### config.mk
export PLATFORM = asap7
export DESIGN_NAME = digit_serial_subtractor
export DESIGN_NICKNAME = d
export VERILOG_FILES = /design/src/rtl/digit_serial_subtractor.sv
export SDC_FILE = /design/constraint.sdc
export NUM_CORES = 1
export LEC_CHECK = 0
export BUFFER_PORTS_ARGS = -buffer_cell BUFx2_ASAP7_75t_R
export CAP_MARGIN = 20
export CELL_PAD_IN_SITES_DETAIL_PLACEMENT = 1
export CELL_PAD_IN_SITES_GLOBAL_PLACEMENT = 1
export CORE_MARGIN = 1
export CORE_UTILIZATION = 45
export CORNER = WC
export CTS_BUF_LIST = BUFx8_ASAP7_75t_R
export DETAILED_ROUTE_END_ITERATION = 8
export PLACE_DENSITY_LB_ADDON = 0.1
export SYNTH_ARGS = -nofsm -noshare
export SYNTH_HDL_FRONTEND = slang
export SYNTH_SLANG_ARGS = --single-unit
### constraint.sdc
# times in ps, capacitances in fF
create_clock -name clk -period 1000 [get_ports clk]
set_clock_uncertainty 20 [all_clocks]
set_input_delay 200 -clock clk [delete_from_list [all_inputs] [get_ports clk]]
set_output_delay 200 -clock clk [all_outputs]
set_load 1 [all_outputs]
### src/rtl/digit_serial_subtractor.sv
// Digit-serial ripple-borrow subtractor: diff = (a - b - bin) mod 2^SIZE, one DIGIT-bit digit per
// clock, LSB digit first, with valid/ready handshakes on operands and result.
module digit_serial_subtractor #(
  parameter int unsigned SIZE  = 16,
  parameter int unsigned DIGIT = 4
) (
  input  logic            clk,
  input  logic            rst,
  input  logic            in_valid,
  output logic            in_ready,
  input  logic [SIZE-1:0] a,
  input  logic [SIZE-1:0] b,
  input  logic            bin,
  output logic            out_valid,
  input  logic            out_ready,
  output logic [SIZE-1:0] diff,
  output logic            bout,
  output logic            ovf
);

  localparam int unsigned N    = SIZE / DIGIT;
  localparam int unsigned CntW = (N > 1) ? $clog2(N) : 1;
  localparam logic [CntW-1:0] CntLast = CntW'(N - 1);

  typedef enum logic [1:0] {StIdle, StRun, StDone} state_e;

  state_e            state_q, state_d;
  logic [SIZE-1:0]   a_q, a_d, b_q, b_d, diff_q, diff_d;
  logic [CntW-1:0]   cnt_q, cnt_d;
  logic              borrow_q, borrow_d, bout_q, bout_d, ovf_q, ovf_d;

  logic [31:0]       base;
  logic [DIGIT-1:0]  a_dig, b_dig;
  logic [DIGIT:0]    sub_full;
  logic              msb_borrow;

  assign base     = 32'(cnt_q) * DIGIT;
  assign a_dig    = a_q[base +: DIGIT];
  assign b_dig    = b_q[base +: DIGIT];
  assign sub_full = {1'b0, a_dig} - {1'b0, b_dig} - {{DIGIT{1'b0}}, borrow_q};
  // Sum bit = a ^ b ^ borrow-in, so the borrow into the MSB falls out of the result bit.
  assign msb_borrow = sub_full[DIGIT-1] ^ a_dig[DIGIT-1] ^ b_dig[DIGIT-1];

  assign in_ready  = (state_q == StIdle) && !rst;
  assign out_valid = (state_q == StDone);
  assign diff      = diff_q;
  assign bout      = bout_q;
  assign ovf       = ovf_q;

  always_comb begin
    state_d  = state_q;
    a_d      = a_q;
    b_d      = b_q;
    diff_d   = diff_q;
    cnt_d    = cnt_q;
    borrow_d = borrow_q;
    bout_d   = bout_q;
    ovf_d    = ovf_q;
    case (state_q)
      StIdle: begin
        if (in_valid) begin
          a_d      = a;
          b_d      = b;
          borrow_d = bin;
          cnt_d    = '0;
          diff_d   = '0;
          state_d  = StRun;
        end
      end
      StRun: begin
        diff_d[base +: DIGIT] = sub_full[DIGIT-1:0];
        borrow_d              = sub_full[DIGIT];
        cnt_d                 = cnt_q + 1'b1;
        if (cnt_q == CntLast) begin
          bout_d  = sub_full[DIGIT];
          ovf_d   = msb_borrow ^ sub_full[DIGIT];
          state_d = StDone;
        end
      end
      StDone: begin
        if (out_ready) state_d = StIdle;
      end
      default: state_d = StIdle;
    endcase
  end

  always_ff @(posedge clk) begin
    if (rst) begin
      state_q  <= StIdle;
      a_q      <= '0;
      b_q      <= '0;
      diff_q   <= '0;
      cnt_q    <= '0;
      borrow_q <= 1'b0;
      bout_q   <= 1'b0;
      ovf_q    <= 1'b0;
    end else begin
      state_q  <= state_d;
      a_q      <= a_d;
      b_q      <= b_d;
      diff_q   <= diff_d;
      cnt_q    <= cnt_d;
      borrow_q <= borrow_d;
      bout_q   <= bout_d;
      ovf_q    <= ovf_d;
    end
  end

endmodule

==> results.json, run 1 <==
{
  "p_comb_frac": 0.227,
  "ys_ff_latch": 55,
  "finalCriticalPeriod_ps": 757,
  "synth_area_per_cell_um2": 0.122,
  "synth_area_um2": 42.9,
  "hold_buffers": 0,
  "p_int_mw": 0.0823,
  "drv_slew": 0,
  "synth_cells": 352,
  "crit_type": "flop to flop",
  "r2r_end": "diff[10]$_SDFFE_PP0P_",
  "p_leak_nw": 558,
  "r2r_cells": 10,
  "rsz0062_at_grt": "false",
  "io_buffers": 56,
  "firstDrtPassIters": 3,
  "first_global_vias": 2895,
  "timing_hold_violations_final": 0,
  "rrSetupSlack_ps": 243,
  "grt.busiest_layer": "M3",
  "cts_tree": "built",
  "clockRootBuffer": "BUFx8",
  "final_net_count": 403,
  "yosysSeqAreaShare": 0.374,
  "m3_usage": 0.152,
  "crit_start": "cnt_q[1]$_SDFFE_PP0P_",
  "grt_use_m2": 0.151,
  "seq_power_share": 0.507,
  "start_kind": "flop",
  "status": "completed",
  "diodes": 0,
  "drt-initial-drc-count": 87,
  "powerDensity_nw_per_um2": 2510,
  "num_io_pins": 57,
  "dr_total_vias": 2804,
  "ctsHtreeMaxLevel": 2,
  "start_util": 0.467,
  "cts_setup_buffers": 0,
  "synthDistinctLibCells": 27,
  "num_rows": 35,
  "max_freq_mhz": 1320,
  "drive_gt1_frac": 0.437,
  "areaGrowthSynthToFinish_pct": 7.10,
  "path_clk_slew_ps": 30,
  "dieArea_um2": 138,
  "vias_per_cell": 6.46,
  "clockBufferDepth": 2,
  "grt_first_pass_wirelength_um": 1310,
  "die_h_um": 11.8,
  "overflow": 0,
  "drt.antenna.violating_nets": 0,
  "clock_latency_ps": 71,
  "wl_um": 795,
  "fin_crit_sh": 0.757,
  "endpoint_kind": "flop",
  "finalSetupViolCount": 0,
  "coreArea_um2": 91.9,
  "cts_resized": 0,
  "cp_data_arrival_time_ps": 784,
  "track_usage": 0.0725,
  "dieWidth_um": 11.8,
  "gp_congestion": 0.536,
  "use_m4": 0.0269,
  "tns_ps": 0,
  "cp.required_ps": 1027,
  "p_switching_mw": 0.0326,
  "r2r_start": "cnt_q[1]$_SDFFE_PP0P_",
  "hp-class": "flop to flop",
  "max_cap_violations": 0,
  "wl_per_cell_um": 1.83,
  "maxSlewHeadroom": 0.193,
  "yosys_warnings": 1,
  "clkSinkCount": 55,
  "p_sw_frac": 0.282,
  "p_clk_frac": 0.266,
  "ir_drop_uv": 808,
  "drc_errors": 0,
  "path_max_fanout": 37,
  "worst_slew_pin_slew_ps": 258,
  "hpwl_um": 581,
  "cp-endpoint": "diff[10]$_SDFFE_PP0P_",
  "grt_start_max_net_pins": 56,
  "synth_fp_nets": 392,
  "worstHoldStart": "diff[3]$_SDFFE_PP0P_",
  "cts_buffers": 5,
  "hold_ws_ps": 75.3
}
## worst max-delay path: stages, from the launching register on
cell	delay, ps
DFFHQNx2	183
INVx2	63
AO21x1	45
OA21x2	41
FAx1	35
INVx1	30
FAx1	47
INVx1	37
FAx1	137
OR3x1	69
AOI21x1	18
## cell usage after synthesis, drive strengths merged
cell     n  area share
DFFHQN  55        0.37
BUF     54        0.10
OA211   46        0.12
INV     45       0.047
NAND2   35       0.071
OR3     21       0.043
OR2     14       0.029
OA21    13       0.031
NOR2    11       0.024
AND2    10       0.020
OR4      9       0.021
AO21     6       0.012
AOI21    6       0.016
AND3     5       0.010
AND4     5       0.012
FA       3       0.014
OAI21    3      0.0081
OAI22    3       0.010
AO211    2       0.011
MAJ      2      0.0061
NAND3    2      0.0075
AND5     1      0.0027
AOI211   1      0.0041
## stage by stage
stage          power [mW]  utilization  std cells  setup slack (ps)  cell area (µm²)
2_1_floorplan      0.0843            -        352               252             42.9
3_3_place_gp       0.0867        0.489        426               255             44.9
3_5_place_dp       0.0868        0.489        426               248             44.9
4_1_cts             0.117        0.501        434               240             46.0
5_1_grt             0.119        0.501        434               201             46.0
6_report            0.115        0.501        434               243             46.0
## state kept, by name (all words and copies together) (netlist names)
register and cells:
a_q 16, b_q 16, borrow_q 1, bout 1, cnt_q 2, diff 16, ovf 1, state_q 2
## power groups by stage
stage                     Combinational [mW]  Sequential (mW)  Clock [mW]
final                                 0.0262           0.0586      0.0307
after global routing                  0.0279           0.0588      0.0328
after CTS                             0.0265           0.0587      0.0314
after detailed placement              0.0264           0.0604           0
after global placement                0.0263           0.0604           0
after floorplan                       0.0249           0.0595           0
## cells by family after synthesis
logic type | synth area share
simple gates | 0.240
buf+inv | 0.148
compound gates | 0.218
flops | 0.374
fa+ha+maj | 0.0204
## cells in the final DEF (no fill, tap or decap)
| cell | synthesis | final |
|---|---|---|
| AND2x2 | 10 | 10 |
| AND3x1 | 5 | 5 |
| AND4x1 | 5 | 5 |
| AND5x1 | 1 | 1 |
| AO211x2 | 2 | 2 |
| AO21x1 | 6 | 6 |
| AOI211x1 | 1 | 1 |
| AOI21x1 | 6 | 6 |
| BUFx2 | 51 | 57 |
| BUFx3 | 1 | 1 |
| BUFx8 | 0 | 5 |
| DFFHQNx1 | 55 | 54 |
| DFFHQNx2 | 0 | 1 |
| FAx1 | 3 | 3 |
| INVx1 | 41 | 41 |
| INVx2 | 4 | 6 |
| INVx4 | 0 | 1 |
| MAJx2 | 2 | 2 |
| NAND2x1 | 35 | 35 |
| NAND3x1 | 2 | 2 |
| NOR2x1 | 10 | 10 |
| NOR2x2 | 1 | 1 |
| OA211x2 | 46 | 46 |
| OA21x2 | 13 | 13 |
| OAI21x1 | 3 | 3 |
| OAI22x1 | 3 | 3 |
| OR2x2 | 14 | 14 |
| OR3x1 | 21 | 21 |
| OR4x1 | 9 | 9 |
## cell type report
| type | instances | area [µm²] |
|---|---|---|
| clock buffers | 5 | 0.875 |
| flip-flops and latches | 55 | 16.1 |
| repair buffers | 58 | 4.24 |
| fillers | 644 | 45.9 |
| multi-input cells | 198 | 20.5 |
| well taps | 70 | 2.04 |
| clock inverters | 3 | 0.190 |
| inverters | 45 | 2.04 |
## how the worst min path moves through the flow
| stage | slack [ps] | end | cells after the start |
|---|---|---|---|
| after floorplan | 71 | diff[3]$_SDFFE_PP0P_ | 2 |
| after global placement | 75 | diff[3]$_SDFFE_PP0P_ | 2 |
| after detailed placement | 76 | diff[3]$_SDFFE_PP0P_ | 2 |
| after CTS | 76 | diff[3]$_SDFFE_PP0P_ | 2 |
| after global routing | 80 | diff[3]$_SDFFE_PP0P_ | 2 |
| final | 75 | diff[3]$_SDFFE_PP0P_ | 2 |
## metal layers
metal / vias up / routed length (µm)
M7: - / 0
M6: 0 / 0
M5: 0 / 32
M4: 34 / 55
M3: 97 / 384
M2: 1508 / 323
M1: 1165 / -
Note: power is estimated with default switching activity, not from simulation.
==> run 2, diff against run 1 <==
CORE_UTILIZATION = 41   (was 45)
clock period = 654 ps   (was 1000 ps; I/O delays follow)
==> run 2 against run 1 <==
Net effect: cell count increased by 3.7%; clock power rose by 48%; maximum frequency grew 21%; sequential cell count unchanged; critical path depth is the same; die area up 8.1%; sequential share of layout area shrank 0.85 points; largest cell class unchanged; largest power group unchanged.
==> results.json, run 2 (synthesis results as in run 1) <==
{
  "status": "completed",
  "vias_per_cell": 6.60,
  "diodes": 0,
  "worst_slew_pin_slew_ps": 231,
  "final_net_count": 416,
  "fillers": 715,
  "drc_errors": 0,
  "hp-class": "input pin to flop",
  "final.setup.worst_slack_ps": 29.7,
  "finalSetupViolCount": 0,
  "grt_start_max_net_pins": 28,
  "layout_commonest_cell": "BUFx2",
  "wl_per_cell_um": 1.86,
  "maxSlewHeadroom": 0.280,
  "p_total_mw": 0.177,
  "ctsHtreeMaxLevel": 2,
  "hpwl_um": 632,
  "slowest_stage": "DFFHQNx2",
  "first_global_vias": 2924,
  "drt-initial-drc-count": 76,
  "grt_first_pass_wirelength_um": 1370,
  "clockRootBuffer": "BUFx8",
  "r2r_start": "cnt_q[1]$_SDFFE_PP0P_",
  "finalCriticalPeriod_ps": 624,
  "clock_latency_ps": 72,
  "crit_path_max_incr_delay_ps": 127,
  "cp_top_family": "buffers and inverters",
  "worstHoldEndpoint": "state_q[1]$_SDFFE_PP0P_",
  "cp_data_arrival_time_ps": 652,
  "timing_hold_violations_final": 0,
  "r2r_cells": 10,
  "max_cap_violations": 0,
  "dieWidth_um": 12.2,
  "gp_congestion": 0.522,
  "cts_tree": "built",
  "p_leak_nw": 578,
  "rrSetupSlack_ps": 30,
  "drt.antenna.violating_nets": 0,
  "ir_drop_uv": 1140,
  "crit_type": "flop to flop",
  "layout_common_cells": "67 x BUFx2, 54 x DFFHQNx1, 46 x OA211x2, 41 x INVx1, 35 x NAND2x1",
  "num_rows": 37,
  "areaGrowthSynthToFinish_pct": 9.78,
  "path_common_cell": "FAx1",
  "rsz0062_at_grt": "false",
  "clkSinkCount": 55,
  "start_kind": "flop",
  "start_util": 0.421,
  "io_buffers": 56,
  "dieArea_um2": 150,
  "wl_um": 838,
  "clockBufferDepth": 2,
  "cp.buffers_inverters": 3,
  "drv_slew": 0,
  "coreArea_um2": 102,
  "hold_depth": 3,
  "r2r_end": "diff[10]$_SDFFE_PP0P_",
  "overflow": 0,
  "fin_crit_sh": 0.955,
  "powerDensity_nw_per_um2": 3760,
  "drive_gt1_frac": 0.455,
  "endpoint_kind": "flop",
  "num_io_pins": 57,
  "die_h_um": 12.2,
  "path_max_fanout": 17,
  "cts_buffers": 5,
  "dr_total_vias": 2969,
  "dpl_worst_slack_ps": -20.4,
  "cp.required_ps": 682,
  "worstHoldStart": "out_ready",
  "firstDrtPassIters": 3,
  "max_freq_mhz": 1600,
  "path_cells": "BUFx5 > AND2x2 > AO21x1 > OA21x2 > FAx1 > INVx1 > FAx1 > BUFx3 > OR3x1 > AOI21x1",
  "path_clk_slew_ps": 30,
  "track_usage": 0.0701
}
==> run 2: worst reg2reg max path: stages, from the launching register on <==
cell and delay (ps):
DFFHQNx2 127, BUFx5 71, AND2x2 40, AO21x1 32, OA21x2 40, FAx1 43
INVx1 37, FAx1 90, BUFx3 40, OR3x1 45, AOI21x1 18
==> run 2: repair_timing <==
item	CTS	global route
endpoints found under the setup margin	3	1
hold buffers	0	0
resized for setup	0	0
setup buffers	1	1
pin swaps	1	0
==> run 2: worst max-delay path by stage <==
stage	startpoint	to	slack, ps	depth (start not counted)
global route	cnt_q[1]$_SDFFE_PP0P_	diff[10]$_SDFFE_PP0P_	7	10
detailed placement	cnt_q[1]$_SDFFE_PP0P_	diff[10]$_SDFFE_PP0P_	-20	9
floorplan	cnt_q[1]$_SDFFE_PP0P_	diff[10]$_SDFFE_PP0P_	-33	14
finish	cnt_q[1]$_SDFFE_PP0P_	diff[10]$_SDFFE_PP0P_	30	10
CTS	cnt_q[1]$_SDFFE_PP0P_	diff[10]$_SDFFE_PP0P_	13	10
global placement	cnt_q[1]$_SDFFE_PP0P_	diff[10]$_SDFFE_PP0P_	-14	9
==> run 2: power by group <==
part,internal [mW],total [mW],switching [mW]
sequential,0.0851,0.0889,0.00366
combinational,0.0205,0.0427,0.0218
clock,0.0212,0.0455,0.0243
total,0.127,0.177,0.0498
==> run 2: metrics by stage <==
step | cell area [µm²] | util | hold WS, ps | setup TNS (ps) | cells
after global routing | 47.1 | 0.462 | 75.0 | 0 | 450
after CTS | 47.1 | 0.462 | 74.3 | 0 | 449
final | 47.1 | 0.462 | 73.9 | 0 | 450
after global placement | 46.0 | 0.451 | 73.9 | -13.9 | 441
after floorplan | 43.3 | - | 71.5 | -88.9 | 352
after detailed placement | 46.0 | 0.451 | 75.1 | -34.2 | 441
==> run 2: final cells by class <==
class,count,area (µm²),share of cell area
Timing Repair Buffer,71,5.29,0.112
Multi-Input combinational cell,198,20.6,0.437
Clock inverter,2,0.117,0.00247
Inverter,45,2.04,0.0433
Tap cell,74,2.16,0.0458
Clock buffer,5,0.875,0.0186
Sequential cell,55,16.1,0.341
==> run 2: metal layers <==
| metal | global-route usage | wire (µm) |
|---|---|---|
| M2 | 0.162 | 370 |
| M3 | 0.136 | 385 |
| M4 | 0.0233 | 53 |
| M5 | 0.0207 | 29 |
| M6 | 0 | 0 |
| M7 | 0 | 0 |
==> run 3, diff against run 2 <==
SKIP_LAST_GASP = 1   (was not set)
clock period = 540 ps   (was 654 ps; I/O delays follow)
==> run 3 against run 2 <==
Net effect: the run now ends with negative setup slack unresolved; maximum frequency shrank 0.78%; global-route usage grew 0.32 points; cell count grew 5.1%; sequential power grew 20%; combinational power grew 35%; first-iteration DRC count shrank 2.6%; highest routed layer unchanged; utilization grew 2.0 points; register-to-register slack lost 120 ps; non-clock buffer count grew 22.
==> results.json, run 3 (synthesis results as in run 1) <==
{
  "final.setup.worst_slack_ps": -89.2,
  "cp.buffers_inverters": 4,
  "num_rows": 37,
  "max_cap_violations": 0,
  "coreArea_um2": 102,
  "num_io_pins": 57,
  "p_int_mw": 0.163,
  "path_clk_slew_ps": 29,
  "slowest_stage": "DFFHQNx2",
  "areaGrowthSynthToFinish_pct": 14.5,
  "clkSinkCount": 55,
  "p_switching_mw": 0.0630,
  "firstDrtPassIters": 4,
  "seq_power_share": 0.474,
  "finalSetupViolCount": 11,
  "violations": "negative setup slack",
  "track_usage": 0.0733,
  "status": "complete, but fails checks",
  "fillers": 720,
  "gp_congestion": 0.541,
  "overflow": 0,
  "cts_tree": "built",
  "start_kind": "flop",
  "worst_slew_pin_slew_ps": 188,
  "p_leak_nw": 622,
  "finalCriticalPeriod_ps": 629,
  "path_common_cell": "FAx1",
  "wl_um": 891,
  "vias_per_cell": 6.35,
  "rsz0062_at_grt": "true",
  "drive_gt1_frac": 0.491,
  "crit_type": "flop to flop",
  "maxSlewHeadroom": 0.414,
  "cp_data_arrival_time_ps": 656,
  "diodes": 0,
  "path_max_fanout": 4,
  "crit_path_max_incr_delay_ps": 107,
  "hp-class": "input pin to flop",
  "drc_errors": 0,
  "cp_top_family": "adder cells",
  "grt_start_max_net_pins": 45,
  "cts_buffers": 5,
  "die_h_um": 12.2,
  "endpoint_kind": "flop",
  "drt-initial-drc-count": 74,
  "io_buffers": 56,
  "clockRootBuffer": "BUFx8",
  "layout_commonest_cell": "BUFx2",
  "final_net_count": 438,
  "fin_crit_sh": 1.17,
  "dr_total_vias": 3002,
  "ctsHtreeMaxLevel": 2,
  "dieWidth_um": 12.2,
  "max_freq_mhz": 1590,
  "p_comb_frac": 0.254,
  "drt.antenna.violating_nets": 0,
  "layout_common_cells": "83 x BUFx2, 54 x DFFHQNx1, 46 x OA211x2, 39 x INVx1, 35 x NAND2x1",
  "clockBufferDepth": 2,
  "placedCellCount": 457,
  "timing_hold_violations_final": 0,
  "wl_per_cell_um": 1.88,
  "dpl_worst_slack_ps": -126,
  "ir_drop_uv": 1580,
  "hpwl_um": 664,
  "instances_no_fill": 473,
  "powerDensity_nw_per_um2": 4600,
  "p_clk_frac": 0.271,
  "drv_slew": 0,
  "rrSetupSlack_ps": -89,
  "start_util": 0.421,
  "first_global_vias": 2991,
  "grt_first_pass_wirelength_um": 1410,
  "clock_latency_ps": 72,
  "cp.required_ps": 567,
  "dieArea_um2": 150,
  "path_cells": "BUFx6f > AND2x4 > AO21x1 > OA21x2 > FAx1 > INVx1 > FAx1 > INVx1 > FAx1 > BUFx3 > OR3x1 > AOI21x1",
  "p_sw_frac": 0.279
}
## run 3: cell count changes in the layout (fill, tap and decap cells not counted)
cell / change
BUFx2: +16
BUFx3: +5
BUFx8: +1
BUFx5: -2
INVx1: -2
INVx4: +1
INVx2: +1
BUFx6f: +3
## run 3: through the flow
step / setup TNS, ps / util / power (mW) / hold slack [ps] / cell area, µm²
after global placement: -503 / 0.463 / 0.166 / 77.1 / 47.2
after global routing: -902 / 0.482 / 0.234 / 51.2 / 49.2
after CTS: -562 / 0.480 / 0.228 / 51.9 / 49.0
final: -638 / 0.482 / 0.226 / 53.2 / 49.2
after floorplan: -1285 / - / 0.156 / 74.2 / 43.3
after detailed placement: -587 / 0.463 / 0.166 / 76.8 / 47.2
## run 3: what timing repair did
item	CTS	global route
hold buffers	0	0
pin swaps	1	5
gates resized for setup	4	3
setup buffers	6	3
endpoints found under the setup margin	10	15
## run 3: final timing paths
check,endpoint,startpoint,depth (start not counted)
hold reg to reg,diff[9]$_SDFFE_PP0P_,diff[9]$_SDFFE_PP0P_,2
hold / removal,state_q[1]$_SDFFE_PP0P_,out_ready,3
setup reg to reg,diff[10]$_SDFFE_PP0P_,cnt_q[1]$_SDFFE_PP0P_,12
setup / recovery,diff[10]$_SDFFE_PP0P_,cnt_q[1]$_SDFFE_PP0P_,12
## run 3: worst min-delay path, cell delays in order
cell	delay (ps)
BUFx2	20
OR3x1	24
AOI21x1	13
## run 3: metal layers
layer | part of all wire | global-route usage | up-vias | routed length (µm)
M1 | - | - | 1235 | -
M2 | 0.42 | 0.168 | 1612 | 372
M3 | 0.48 | 0.145 | 119 | 427
M4 | 0.063 | 0.0203 | 36 | 56
M5 | 0.038 | 0.0246 | 0 | 34
M6 | 0 | 0 | 0 | 0
M7 | 0 | 0 | - | 0
## run 3: final cells by class
| cell class | count | area, µm² | share of cell area |
|---|---|---|---|
| Multi-Input combinational cell | 198 | 20.6 | 0.419 |
| Sequential cell | 55 | 16.1 | 0.326 |
| Timing Repair Buffer | 93 | 7.10 | 0.144 |
| Tap cell | 74 | 2.16 | 0.0439 |
| Inverter | 45 | 2.08 | 0.0424 |
| Clock buffer | 6 | 1.05 | 0.0213 |
| Clock inverter | 2 | 0.131 | 0.00267 |
## run 3: power by group through the flow
stage | Combinational, mW | Sequential, mW | Clock (mW)
3_3_place_gp | 0.0546 | 0.111 | 0
5_1_grt | 0.0609 | 0.108 | 0.0652
4_1_cts | 0.0579 | 0.107 | 0.0625
6_report | 0.0575 | 0.107 | 0.0614
3_5_place_dp | 0.0551 | 0.111 | 0
2_1_floorplan | 0.0462 | 0.110 | 0
